[config.mk]
export PLATFORM = ihp-sg13g2
export DESIGN_NAME = cp0_exc_ctrl
export DESIGN_NICKNAME = d
export VERILOG_FILES = /design/src/rtl/cp0_exc_ctrl.sv
export SDC_FILE = /design/constraint.sdc
export NUM_CORES = 1
export LEC_CHECK = 0
export BUFFER_PORTS_ARGS = -buffer_cell sg13g2_buf_4
export CAP_MARGIN = 20
export CORE_MARGIN = 24
export CORE_UTILIZATION = 42
export CTS_CLUSTER_SIZE = 8
export DETAILED_ROUTE_END_ITERATION = 6
export GPL_TIMING_DRIVEN = 0
export PLACE_DENSITY = 0.89
export REMOVE_ABC_BUFFERS = 1
export SLEW_MARGIN = 15
export SYNTH_ARGS = -nofsm -noshare
export SYNTH_HDL_FRONTEND = slang
export SYNTH_SLANG_ARGS = --single-unit
export TNS_END_PERCENT = 10
[constraint.sdc]
create_clock -name clock -period 1.8 [get_ports clock]
set_clock_uncertainty 0.15 [all_clocks]
set_input_delay 0.09 -clock clock [delete_from_list [all_inputs] [get_ports clock]]
set_output_delay 0.09 -clock clock [all_outputs]
set_load 0.005 [all_outputs]
[src/rtl/cp0_exc_ctrl.sv]
// CP0 exception/interrupt controller: Status/Cause/EPC registers plus the
// redirect handshake toward the PC unit for exceptions, interrupts and Eret.
module cp0_exc_ctrl (
  input  logic        clock,
  input  logic        reset,
  input  logic        commit,
  input  logic        Break,
  input  logic        Syscall,
  input  logic        Eret,
  input  logic        Reserved_instruction,
  input  logic        Mtc0,
  input  logic        Mfc0,
  input  logic [4:0]  cp0_rd,
  input  logic [31:0] wdata,
  input  logic [31:0] pc_cur,
  input  logic [31:0] pc_next,
  input  logic [5:0]  irq,
  input  logic        redirect_ack,
  output logic        redirect_req,
  output logic [31:0] redirect_pc,
  output logic [31:0] rdata,
  output logic [31:0] status,
  output logic [31:0] cause,
  output logic [31:0] epc
);

  localparam logic [31:0] EXC_VECTOR = 32'h0000_F000;
  localparam logic [4:0]  EXC_INT    = 5'd0;
  localparam logic [4:0]  EXC_SYS    = 5'd8;
  localparam logic [4:0]  EXC_BP     = 5'd9;
  localparam logic [4:0]  EXC_RI     = 5'd10;

  typedef enum logic {S_IDLE, S_WAIT_ACK} state_t;

  state_t      r_state;
  state_t      w_state_nxt;
  logic        r_ie;
  logic        r_exl;
  logic [5:0]  r_im;
  logic [5:0]  r_ip;
  logic [4:0]  r_exccode;
  logic [31:0] r_epc;
  logic [31:0] r_redirect_pc;

  logic        w_accept;
  logic        w_exc;
  logic        w_int_pend;
  logic        w_take_exc;
  logic        w_take_eret;
  logic        w_take_int;
  logic        w_mtc0_wr;
  logic        w_redirect;
  logic [4:0]  w_exc_code;
  logic        w_unused;

  // Mfc0 needs no qualification: rdata is a pure decode of cp0_rd.
  assign w_unused = Mfc0;

  assign w_accept    = (r_state == S_IDLE) && commit;
  assign w_exc       = Reserved_instruction | Syscall | Break;
  assign w_int_pend  = r_ie & ~r_exl & (|(irq & r_im));
  assign w_take_exc  = w_accept & w_exc;
  assign w_take_eret = w_accept & ~w_exc & Eret;
  assign w_take_int  = w_accept & ~w_exc & ~Eret & w_int_pend;
  // An interrupt boundary still retires the committing Mtc0.
  assign w_mtc0_wr   = w_accept & ~w_exc & ~Eret & Mtc0;
  assign w_redirect  = w_take_exc | w_take_eret | w_take_int;

  always_comb begin
    if (Reserved_instruction) w_exc_code = EXC_RI;
    else if (Syscall)         w_exc_code = EXC_SYS;
    else                      w_exc_code = EXC_BP;
  end

  always_ff @(posedge clock or posedge reset) begin
    if (reset) r_state <= S_IDLE;
    else       r_state <= w_state_nxt;
  end

  always_comb begin
    w_state_nxt = r_state;
    case (r_state)
      S_IDLE:     if (w_redirect)   w_state_nxt = S_WAIT_ACK;
      S_WAIT_ACK: if (redirect_ack) w_state_nxt = S_IDLE;
      default:                      w_state_nxt = S_IDLE;
    endcase
  end

  always_comb begin
    redirect_req = (r_state == S_WAIT_ACK);
  end

  // Later assignments deliberately override the Mtc0 write on an interrupt.
  always_ff @(posedge clock or posedge reset) begin
    if (reset) begin
      r_ie          <= 1'b0;
      r_exl         <= 1'b0;
      r_im          <= 6'd0;
      r_ip          <= 6'd0;
      r_exccode     <= 5'd0;
      r_epc         <= 32'd0;
      r_redirect_pc <= 32'd0;
    end else begin
      r_ip <= irq;
      if (w_mtc0_wr && cp0_rd == 5'd12) begin
        r_ie  <= wdata[0];
        r_exl <= wdata[1];
        r_im  <= wdata[15:10];
      end
      if (w_mtc0_wr && cp0_rd == 5'd14) r_epc <= wdata;
      if (w_take_exc) begin
        r_epc         <= pc_cur;
        r_exccode     <= w_exc_code;
        r_exl         <= 1'b1;
        r_redirect_pc <= EXC_VECTOR;
      end
      if (w_take_int) begin
        r_epc         <= pc_next;
        r_exccode     <= EXC_INT;
        r_exl         <= 1'b1;
        r_redirect_pc <= EXC_VECTOR;
      end
      if (w_take_eret) begin
        r_exl         <= 1'b0;
        r_redirect_pc <= r_epc;
      end
    end
  end

  assign status      = {16'd0, r_im, 8'd0, r_exl, r_ie};
  assign cause       = {16'd0, r_ip, 3'd0, r_exccode, 2'd0};
  assign epc         = r_epc;
  assign redirect_pc = r_redirect_pc;

  always_comb begin
    case (cp0_rd)
      5'd12:   rdata = status;
      5'd13:   rdata = cause;
      5'd14:   rdata = epc;
      default: rdata = 32'd0;
    endcase
  end

endmodule

[ihp-sg13g2_excerpts/config.mk]
# From ihp-sg13g2/config.mk (excerpt)
# The design's config.mk overrides what is set with ?=.
export DONT_USE_CELLS += \
sg13g2_lgcp_1 \
sg13g2_sighold \
sg13g2_slgcp_1 \
sg13g2_dfrbp_2
export CORE_MARGIN ?= 17.5
export PLACE_DENSITY ?= 0.65
export MIN_ROUTING_LAYER    ?= Metal2
export MAX_ROUTING_LAYER    ?= Metal5
[ihp-sg13g2_excerpts/tech.lef]
# From ihp-sg13g2/lef/sg13g2_tech.lef (excerpt)
LAYER Metal2
  TYPE ROUTING ;
  DIRECTION VERTICAL ;
  PITCH 0.48 ;
  WIDTH 0.20 ;
END Metal2
LAYER Metal3
  TYPE ROUTING ;
  DIRECTION HORIZONTAL ;
  PITCH 0.42 ;
  WIDTH 0.20 ;
END Metal3
LAYER Metal4
  TYPE ROUTING ;
  DIRECTION VERTICAL ;
  PITCH 0.48 ;
  WIDTH 0.20 ;
END Metal4
LAYER Metal5
  TYPE ROUTING ;
  DIRECTION HORIZONTAL ;
  PITCH 0.42 ;
  WIDTH 0.20 ;
END Metal5
# From ihp-sg13g2/lef/sg13g2_stdcell.lef (excerpt)
SITE CoreSite
  CLASS CORE ;
  SIZE 0.48 BY 3.78 ;
END CoreSite
[ihp-sg13g2_excerpts/setRC.tcl]
# From ihp-sg13g2/setRC.tcl (excerpt)
# kohm/um and pF/um, for estimates until the routed wires are extracted.
set_layer_rc -layer Metal2 -resistance 2.53519E-03 -capacitance 1.69121E-04
set_layer_rc -layer Metal3 -resistance 1.54329E-03 -capacitance 1.82832E-04
set_layer_rc -layer Metal4 -resistance 6.31424E-04 -capacitance 1.66454E-04
set_layer_rc -layer Metal5 -resistance 6.84051E-04 -capacitance 8.57431E-05
set_wire_rc -signal -resistance 2.07259E-03 -capacitance 1.73072E-04
set_wire_rc -clock -resistance 2.48603E-03 -capacitance 1.44812E-04
[ihp-sg13g2_excerpts/cells.lib]
/* Excerpt of the cell library that the flow read, with its values unchanged. It holds, for a
   selection of cell families, the type with the most total area after synthesis. It also covers
   part of the worst setup path after layout. Delay tables are given for some arcs of that path.
   Other cells, attributes and tables are omitted. */
/* ihp-sg13g2/lib/sg13g2_stdcell_typ_1p20V_25C.lib */
library (sg13g2_stdcell_typ_1p20V_25C) {
  delay_model : table_lookup;
  capacitive_load_unit (1,pf);
  leakage_power_unit : "1pW";
  time_unit : "1ns";
  voltage_unit : "1V";
  nom_temperature : 25;
  nom_voltage : 1.2;
  operating_conditions (sg13g2_stdcell_typ_1p20V_25C) {
    process : 1;
    temperature : 25;
    voltage : 1.2;
  }
  lu_table_template (TIMING_DELAY_7x7ds1) {
    variable_1 : input_net_transition;
    variable_2 : total_output_net_capacitance;
  }
  cell (sg13g2_buf_1) {
    area : 7.2576;
    cell_leakage_power : 110.317;
    pin (X) {
      direction : "output";
      function : "A";
    }
    pin (A) {
      direction : "input";
      capacitance : 0.00226339;
      rise_capacitance : 0.00229273;
      fall_capacitance : 0.00223405;
    }
  }
  cell (sg13g2_buf_2) {
    area : 9.072;
    pin (X) {
      direction : "output";
      function : "A";
      timing () {
        related_pin : "A";
        timing_sense : positive_unate;
        timing_type : combinational;
        cell_fall (TIMING_DELAY_7x7ds1) {
          index_1 ("0.0186, 0.0966, 0.174, 0.3294, 0.6408, 1.263, 2.5074");
          index_2 ("0.001, 0.0468, 0.078, 0.1296, 0.216, 0.36, 0.6");
          values ( \
            "0.0610477, 0.122568, 0.157706, 0.215185, 0.311077, 0.470558, 0.736255", \
            "0.0973287, 0.160149, 0.195372, 0.252816, 0.348678, 0.508213, 0.773823", \
            "0.121182, 0.185907, 0.221283, 0.278717, 0.374545, 0.533945, 0.799671", \
            "0.154834, 0.224317, 0.259635, 0.317004, 0.4127, 0.572011, 0.837483", \
            "0.200369, 0.278554, 0.314848, 0.371552, 0.466412, 0.625818, 0.890958", \
            "0.25536, 0.348347, 0.386094, 0.442896, 0.537948, 0.696205, 0.961124", \
            "0.323575, 0.436744, 0.478766, 0.539276, 0.635419, 0.794093, 1.05872" \
          );
        }
      }
    }
    pin (A) {
      direction : "input";
      capacitance : 0.00261926;
      rise_capacitance : 0.002663;
      fall_capacitance : 0.00257552;
    }
  }
  cell (sg13g2_dfrbpq_1) {
    area : 48.9888;
    cell_leakage_power : 510.516;
    pin (Q) {
      direction : "output";
      function : "IQ";
    }
    pin (CLK) {
      direction : "input";
      capacitance : 0.00276968;
      rise_capacitance : 0.00296935;
      fall_capacitance : 0.00253673;
    }
    pin (D) {
      direction : "input";
      capacitance : 0.00141962;
      rise_capacitance : 0.00140953;
      fall_capacitance : 0.00142972;
    }
    pin (RESET_B) {
      direction : "input";
      capacitance : 0.00508666;
      rise_capacitance : 0.00509659;
      fall_capacitance : 0.00507838;
    }
    ff (IQ,IQN) {
      clear : "RESET_B'";
      clocked_on : "CLK";
      next_state : "D";
    }
  }
  cell (sg13g2_mux2_1) {
    area : 18.144;
    cell_leakage_power : 246.339;
    pin (X) {
      direction : "output";
      function : "(!S*A0)+(S*A1)";
    }
    pin (A0) {
      direction : "input";
      capacitance : 0.00278055;
      rise_capacitance : 0.00282301;
      fall_capacitance : 0.00273808;
    }
    pin (A1) {
      direction : "input";
      capacitance : 0.00288461;
      rise_capacitance : 0.0029269;
      fall_capacitance : 0.00284232;
    }
    pin (S) {
      direction : "input";
      capacitance : 0.00505031;
      rise_capacitance : 0.00509659;
      fall_capacitance : 0.00500403;
    }
  }
  cell (sg13g2_nor4_2) {
    area : 21.7728;
    pin (Y) {
      direction : "output";
      function : "!(A+B+C+D)";
      timing () {
        related_pin : "C";
        timing_sense : negative_unate;
        timing_type : combinational;
        cell_rise (TIMING_DELAY_7x7ds1) {
          index_1 ("0.0186, 0.0966, 0.174, 0.3294, 0.6408, 1.263, 2.5074");
          index_2 ("0.001, 0.0468, 0.078, 0.1296, 0.216, 0.36, 0.6");
          values ( \
            "0.0914896, 0.366506, 0.550948, 0.855455, 1.36546, 2.2153, 3.6316", \
            "0.115165, 0.392629, 0.577629, 0.883228, 1.39341, 2.24354, 3.6603", \
            "0.13108, 0.416917, 0.602156, 0.908036, 1.41844, 2.26848, 3.6865", \
            "0.153907, 0.466131, 0.653109, 0.959166, 1.47017, 2.32141, 3.73868", \
            "0.184139, 0.555214, 0.753106, 1.06475, 1.57717, 2.42881, 3.84633", \
            "0.230443, 0.693614, 0.92144, 1.25852, 1.78741, 2.64101, 4.05772", \
            "0.308915, 0.898428, 1.17894, 1.57503, 2.16212, 3.05847, 4.48963" \
          );
        }
      }
    }
    pin (A) {
      direction : "input";
      capacitance : 0.00575888;
      rise_capacitance : 0.00569235;
      fall_capacitance : 0.0058254;
    }
    pin (B) {
      direction : "input";
      capacitance : 0.00571716;
      rise_capacitance : 0.00569981;
      fall_capacitance : 0.0057345;
    }
    pin (C) {
      direction : "input";
      capacitance : 0.00567206;
      rise_capacitance : 0.00570015;
      fall_capacitance : 0.00564397;
    }
    pin (D) {
      direction : "input";
      capacitance : 0.00553397;
      rise_capacitance : 0.00571868;
      fall_capacitance : 0.00534926;
    }
  }
  cell (sg13g2_or3_2) {
    area : 14.5152;
    pin (X) {
      direction : "output";
      function : "(A+B+C)";
      timing () {
        related_pin : "A";
        timing_sense : positive_unate;
        timing_type : combinational;
        cell_fall (TIMING_DELAY_7x7ds1) {
          index_1 ("0.0186, 0.0966, 0.174, 0.3294, 0.6408, 1.263, 2.5074");
          index_2 ("0.001, 0.0468, 0.078, 0.1296, 0.216, 0.36, 0.6");
          values ( \
            "0.167108, 0.257825, 0.298744, 0.360392, 0.458509, 0.61879, 0.885058", \
            "0.194383, 0.285691, 0.326609, 0.388146, 0.486433, 0.646721, 0.913006", \
            "0.214708, 0.30635, 0.347315, 0.409111, 0.50716, 0.66766, 0.933847", \
            "0.246853, 0.341083, 0.382763, 0.444765, 0.543171, 0.703945, 0.970135", \
            "0.293799, 0.39359, 0.436431, 0.499979, 0.59889, 0.759846, 1.02628", \
            "0.355296, 0.466998, 0.511612, 0.577817, 0.676934, 0.837591, 1.10472", \
            "0.433351, 0.563854, 0.615027, 0.684058, 0.786925, 0.950371, 1.21711" \
          );
        }
      }
    }
    pin (A) {
      direction : "input";
      capacitance : 0.00258569;
      rise_capacitance : 0.00259398;
      fall_capacitance : 0.00257739;
    }
    pin (B) {
      direction : "input";
      capacitance : 0.00252154;
      rise_capacitance : 0.00255633;
      fall_capacitance : 0.00248675;
    }
    pin (C) {
      direction : "input";
      capacitance : 0.00239671;
      rise_capacitance : 0.002495;
      fall_capacitance : 0.00229842;
    }
  }
}
## Word level (Yosys, flattened, before mapping)

Cells that the tools add are included.

- Bits in registers: 84
- Bits in latches: 0
- RAM bits: 0
- Bits in read-only memories: 0
- Output and inout bits: 161
- Word-level logic and storage cells: 54
- Memories kept: 0

- Add/subtract/negate cells: 0
- $mul: 0
- Divide/modulo/power cells: 0
- Order comparisons: 0
- Equality and inequality tests: 3
- Shifts and indexed selects: 0
- Mux-type cells: 18
- Bitwise gates (word level): 17
- Reductions and logical operators: 8

Operators by type and width:

| cell | count |
|---|---|
| 32-bit 2-to-1 mux | 6 |
| 32-bit one-hot mux with 3 select lines | 1 |
| 5-bit by 4-bit == test with 1-bit output, second input constant | 3 |
| 5-bit 2-to-1 mux | 3 |
| 1-bit AND | 8 |
| 1-bit 2-to-1 mux | 7 |
| 6-bit AND | 1 |
| 3-bit nonzero test | 2 |
| 6-bit OR reduction | 1 |
| 1-bit inverter | 4 |
| 1-bit OR | 4 |
| 4-bit nonzero test | 1 |
| 1-bit logical AND | 3 |
| 1-bit one-hot mux with 2 select lines | 1 |
| 2-bit nonzero test | 1 |

## Logic depth before layout (Yosys ltp)

- Depth in word-level cells: 11
- Mapped depth: 8
- Depth with buffers taken out: 5

## Worst setup path before layout

Ideal clock, no wire load.

- Path kind: register to register
- Start: register r_state, in the netlist redirect_req
- End: register r_epc[0], in the netlist epc[0]
- Arrival: 1.015 ns
- Path slack: 0.513 ns
- Stages on the path, launching flop included: 8
- Clock period less this slack: 1.287 ns
- Path through: dfrbpq_1 nand2b_1 nor4_2 and2_1 buf_8 buf_8 a221oi_1 mux2_1

- Word-level cells in the longest chain between the ends: 7
- Elaborated cells between the ends (all ways): 11

RTL lines:

| item | RTL line | text |
|---|---|---|
| from (decl) | 35 | `state_t r_state;` |
| from (signal assigned) | 77 | `else r_state <= w_state_nxt;` |
| 1-bit inverter (*) | n/a |  |
| 1-bit logical AND (*) | 59 | `assign w_accept = (r_state == S_IDLE) && commit;` |
| 1-bit AND (2 in a row) | 64, 66 |  |
| 1-bit AND | 66 | `assign w_mtc0_wr = w_accept & ~w_exc & ~Eret & Mtc0;` |
| 1-bit logical AND | 110 | `if (w_mtc0_wr && cp0_rd == 5'd14) r_epc <= wdata;` |
| 3-bit nonzero test (no source line) | n/a |  |
| to (signal assigned) | 110 |  |
| to (signal assigned) | 112 | `r_epc <= pc_cur;` |
| to (signal assigned) | 118 | `r_epc <= pc_next;` |
| to (decl) | 42 | `logic [31:0] r_epc;` |

Every way passes the cells marked *; elsewhere a longest branch is shown, timed or not.
A chain may end at the register's enable or synchronous reset.

## Worst setup path in the final report

- Start: input port Reserved_instruction
- End: register r_epc[27], in the netlist epc[27]

- Word-level cells in the longest chain between the ends: 8
- Elaborated cells between the ends (all ways): 12

RTL lines:

| item | RTL line | text |
|---|---|---|
| from (decl) | 10 | `input logic Reserved_instruction,` |
| 1-bit OR (*) (2 in a row) | 60 | `assign w_exc = Reserved_instruction \| Syscall \| Break;` |
| 1-bit inverter | 64, 66 |  |
| 1-bit AND (2 in a row) | 64, 66 |  |
| 1-bit AND | 66 |  |
| 1-bit logical AND | 110 |  |
| 3-bit nonzero test (no source line) | n/a |  |

Marks and branches as above.

## Cells and area after synthesis, for the excerpt's cell types

Cells by type:

| cell | count | area (um^2) |
|---|---|---|
| dfrbpq_1 | 82 | 4017.1 |
| mux2_1 | 33 | 598.8 |
| buf_1 | 66 | 479.0 |
| buf_2 | 7 | 63.5 |
| nor4_2 | 2 | 43.5 |
| or3_2 | 1 | 14.5 |
| types not in the excerpt (19) | 300 | 2644.7 |
| total | 491 | 7861.1 |

## Slew, load and delay along the final worst setup path

With extracted wires. A load is pins plus wire; the timer also models wire resistance, so a delay can differ from the table's value at that load.

- Path kind: input to register
- Arrival at the input port: 0.0900 ns

Arc by arc:

| cell | arc | transitions | wire delay to the input (ns) | input transition (ns) | output load (pF) | cell delay (ns) |
|---|---|---|---|---|---|---|
| dlygate4sd3_1 | A to X | fall to fall | 0.0000 | 0.0001 | 0.0063 | 0.3672 |
| buf_4 | A to X | fall to fall | 0.0001 | 0.0459 | 0.0123 | 0.0834 |
| or3_2 | A to X | fall to fall | 0.0001 | 0.0251 | 0.0277 | 0.2221 |
| nor4_2 | C to Y | fall to rise | 0.0002 | 0.0794 | 0.0201 | 0.2256 |
| nand2_2 | B to Y | rise to fall | 0.0003 | 0.2232 | 0.0039 | 0.0850 |
| buf_1 | A to X | fall to fall | 0.0000 | 0.0475 | 0.0398 | 0.1571 |
| buf_2 | A to X | fall to fall | 0.0005 | 0.1282 | 0.0725 | 0.1977 |
| buf_2 | A to X | fall to fall | 0.0031 | 0.1199 | 0.0730 | 0.1963 |
| mux2_1 | S to X | fall to rise | 0.0023 | 0.1208 | 0.0086 | 0.1788 |

- Arrival: 1.8100 ns
- Data required time: 1.8604 ns
- Path slack: 0.0504 ns

==> key figures <==
Outcome
  – Status: finished with violations
  – Failing checks: fanout limit

Route
  – WL Metal2: 16.4 mm
  – Routed wire length: about 34 mm
  – DRT Pass-1 Iters: 5
  – DRC viols: 0
  – DRT iter0 DRCs: 525
  – WL Metal3: 14.5 mm
  – Routed WL per cell: 37.9 µm
  – WL Metal4: roughly 2.7 mm
  – Post-DRT Antenna Nets: 0
  – Via count: 5439
  – Vias per cell: 6.14

Finish
  – Fin cells: 886
  – ANT cells: 0
  – Fin util: 75.0%
  – Final net count: 991
  – Area delta synth->final: 72.7%
  – Layout cell share with drive strength beyond 1: slightly above 30%

Timing
  – Max-Slew Margin vs Limit: 89.5%
  – Worst slew pin tran: 0.263 ns
  – Worst setup slack after layout: 0.0504 ns
  – Worst hold margin: ~0.03 ns
  – Unrepaired setup endpoints after global routing: false
  – Max-fanout violation count: 1
  – Fmax: 572 MHz
  – Period minus WS final: 1.75 ns
  – # setup viols final: 0
  – Slew Viols, Final: 0
  – Hold Fails Final Rpt: 0
  – Tcrit/Tclk final: 97.2%

Setup path
  – Top delay family on crit path: buffers and inverters
  – Worst reg2reg setup slack: ~0.07 ns
  – Reg-to-reg endpoint: epc[27]
  – R2R depth: 7
  – CP peak stage delay: 0.37 ns
  – Most frequent CP cell: buf_2
  – Worst path slowest cell: dlygate4sd3_1
  – Arr. time, crit path: 1.81 ns
  – Crit start category: input port
  – Crit-path max FO: 8
  – Worst r2r src: redirect_req
  – WP data required: 1.86 ns
  – Setup CP Type: in -> reg
  – CP bufs+invs: 5
  – Critical Path Sink Type: register
  – Critical Path, Cell by Cell: dlygate4sd3_1 -> buf_4 -> or3_2 -> nor4_2 -> nand2_2 -> buf_1 -> buf_2 -> buf_2 -> mux2_1

Synth
  – Post-Syn Area: ~8000 µm²
  – Post-Syn Instances: approximately 490
  – Yosys reg bits: 82
  – Synthesized area per cell: 16.0 µm²
  – Primary FF master, synth: dfrbpq_1
  – Yosys top cell area share: 51.1%
  – Distinct cells, synth: 25
  – Commonest cells in the synthesized netlist: dfrbpq_1 (82), inv_1 (73), buf_1 (66), o21ai_1 (38), nor2_1 (37)
  – Yosys top cell by area: dfrbpq_1
  – Syn. warnings: 1
  – Sequential element share of the synthesized area: about half
  – Synth area leaders: dfrbpq_1 (51%), mux2_1 (7.6%), buf_1 (6.1%)
  – Most numerous cell in the Yosys netlist: dfrbpq_1

Worst hold path
  – Min-delay worst type: in -> reg
  – Worst hold path depth: 5
  – Min-delay src: commit
  – Hold EP: r_exccode[3]

Floorplan
  – Tap cells: 0
  – # IOs: roughly 280
  – Core Region: 18100 µm²
  – # rows: 35
  – DIE WIDTH: 185 µm
  – Die footprint: 34200 µm²
  – Starting Density: 43.4%
  – Die Height: 185 µm

Global route
  – Initial antenna violation count: 0
  – Total GRT Usage: between 10% and 20%
  – GR Overflow Total: 0
  – Largest net degree at the start of global routing: 17
  – Number of global-route vias before repair: 5321
  – Global-route wire length before repair: 47.6 mm

Power and ir drop
  – LEAKAGE: 446 nW
  – Cell Pwr Density: 383 nW/µm²
  – Worst vdd ir: 5280 µV

Clock tree
  – Clock latency on the worst-skew pair: around 0.34 ns
  – CTS Sinks: 82
  – CTS root buf: buf_4
  – Total CTS buffers: 17
  – CTS H-Tree Depth: 4
  – Bufs on Longest Clock Path: 2
  – CTS tree: done
  – CTS clk-pin slew, worst paths: 0.04 ns

Place
  – GP Congestion: about 0.63
  – Input/output buffers: 229
  – Place WS: -0.391 ns
  – Hpwl dp: 24.0 mm
  – Cells after DPL: 748

Job
  – Max-cap violations: 0
-- tightest hold or removal path, delay by kind of cell --
kind,cells,cell delay [ns]
AOI/OAI and AO/OA,1,0.10
and+or+nand+nor,2,0.20
buffers and inverters,2,0.09
-- routing by layer --
metal	global-route usage, %	vias up	share of wire, %
Metal3	19.5	347	43
Metal1	-	2415	-
Metal2	33.0	2671	49
Metal5	0	-	0.015
Metal4	1.58	6	8.1
-- cell families after synthesis --
logic type	synth area share [%]
buffers and inverters	13.7
multiplexers	7.62
AND/OR/NAND/NOR	14.1
AO/OA/AOI/OAI	13.4
flip-flops	51.1
other	0.0923
-- where the power goes --
| part | switching, mW | internal [mW] |
|---|---|---|
| Clock | 0.532 | 0.694 |
| Combinational | 0.496 | 0.660 |
| Sequential | 0.106 | 2.72 |
| Total | 1.13 | 4.07 |
-- flip-flops by register name, summed over array words and instances, names as in the netlist --
name / flops
r_im: 6
redirect_req: 1
r_exccode: 3
redirect_pc: 32
r_exl: 1
r_ip: 6
epc: 32
r_ie: 1
-- layout make-up --
class                   count  area, µm²
inverters                  73        397
multi-input cells         255       2760
flip-flops and latches     82       4020
fillers                   682       4520
tie cells                  47        341
repair buffers            398       5590
clock inverters            14       76.2
clock buffers              17        392
-- per-stage QoR --
stage | cell area [µm²] | TNS [ns] | power, mW
detailed placement | 11300 | -8.72 | 3.77
global route | 13600 | 0 | 5.39
floorplan | 7520 | -16.02 | 3.15
global placement | 10800 | -144.48 | 3.71
finish | 13600 | 0 | 5.20
CTS | 13500 | 0 | 5.15
-- cells in the final DEF (no fill, tap or decap) --
| cell | instances |
|---|---|
| a21oi_1 | 5 |
| a21oi_2 | 1 |
| a221oi_1 | 31 |
| a22oi_1 | 18 |
| and2_1 | 2 |
| and2_2 | 1 |
| buf_1 | 42 |
| buf_2 | 17 |
| buf_4 | 232 |
| buf_8 | 18 |
| dfrbpq_1 | 82 |
| dlygate4sd3_1 | 106 |
| inv_1 | 87 |
| mux2_1 | 33 |
| nand2_1 | 21 |
| nand2_2 | 2 |
| nand2b_1 | 5 |
| nand3_1 | 32 |
| nand3b_1 | 1 |
| nor2_1 | 37 |
| nor2b_1 | 1 |
| nor3_1 | 23 |
| nor3_2 | 1 |
| nor4_2 | 2 |
| o21ai_1 | 38 |
| or3_2 | 1 |
| tielo | 47 |
-- worst max path at each step --
stage	to	slack (ns)	startpoint	cells past startpoint
2_1_floorplan	epc[0]	-0.33	cp0_rd[0]	5
3_3_place_gp	epc[16]	-1.69	cp0_rd[0]	6
3_5_place_dp	epc[27]	-0.39	cp0_rd[0]	11
4_1_cts	epc[24]	0.005	r_im[1]	7
5_1_grt	epc[27]	0.006	Reserved_instruction	9
6_report	epc[27]	0.05	Reserved_instruction	9
-- timing repair --
item,in CTS,in global routing
setup buffers,1,1
resized for setup,10,16
pin swaps,1,3
endpoints found under the setup margin,33,35
cloned,0,0
hold endpoints to repair,50,0
hold buffers,106,0
Power figures use the tool's default switching activity.
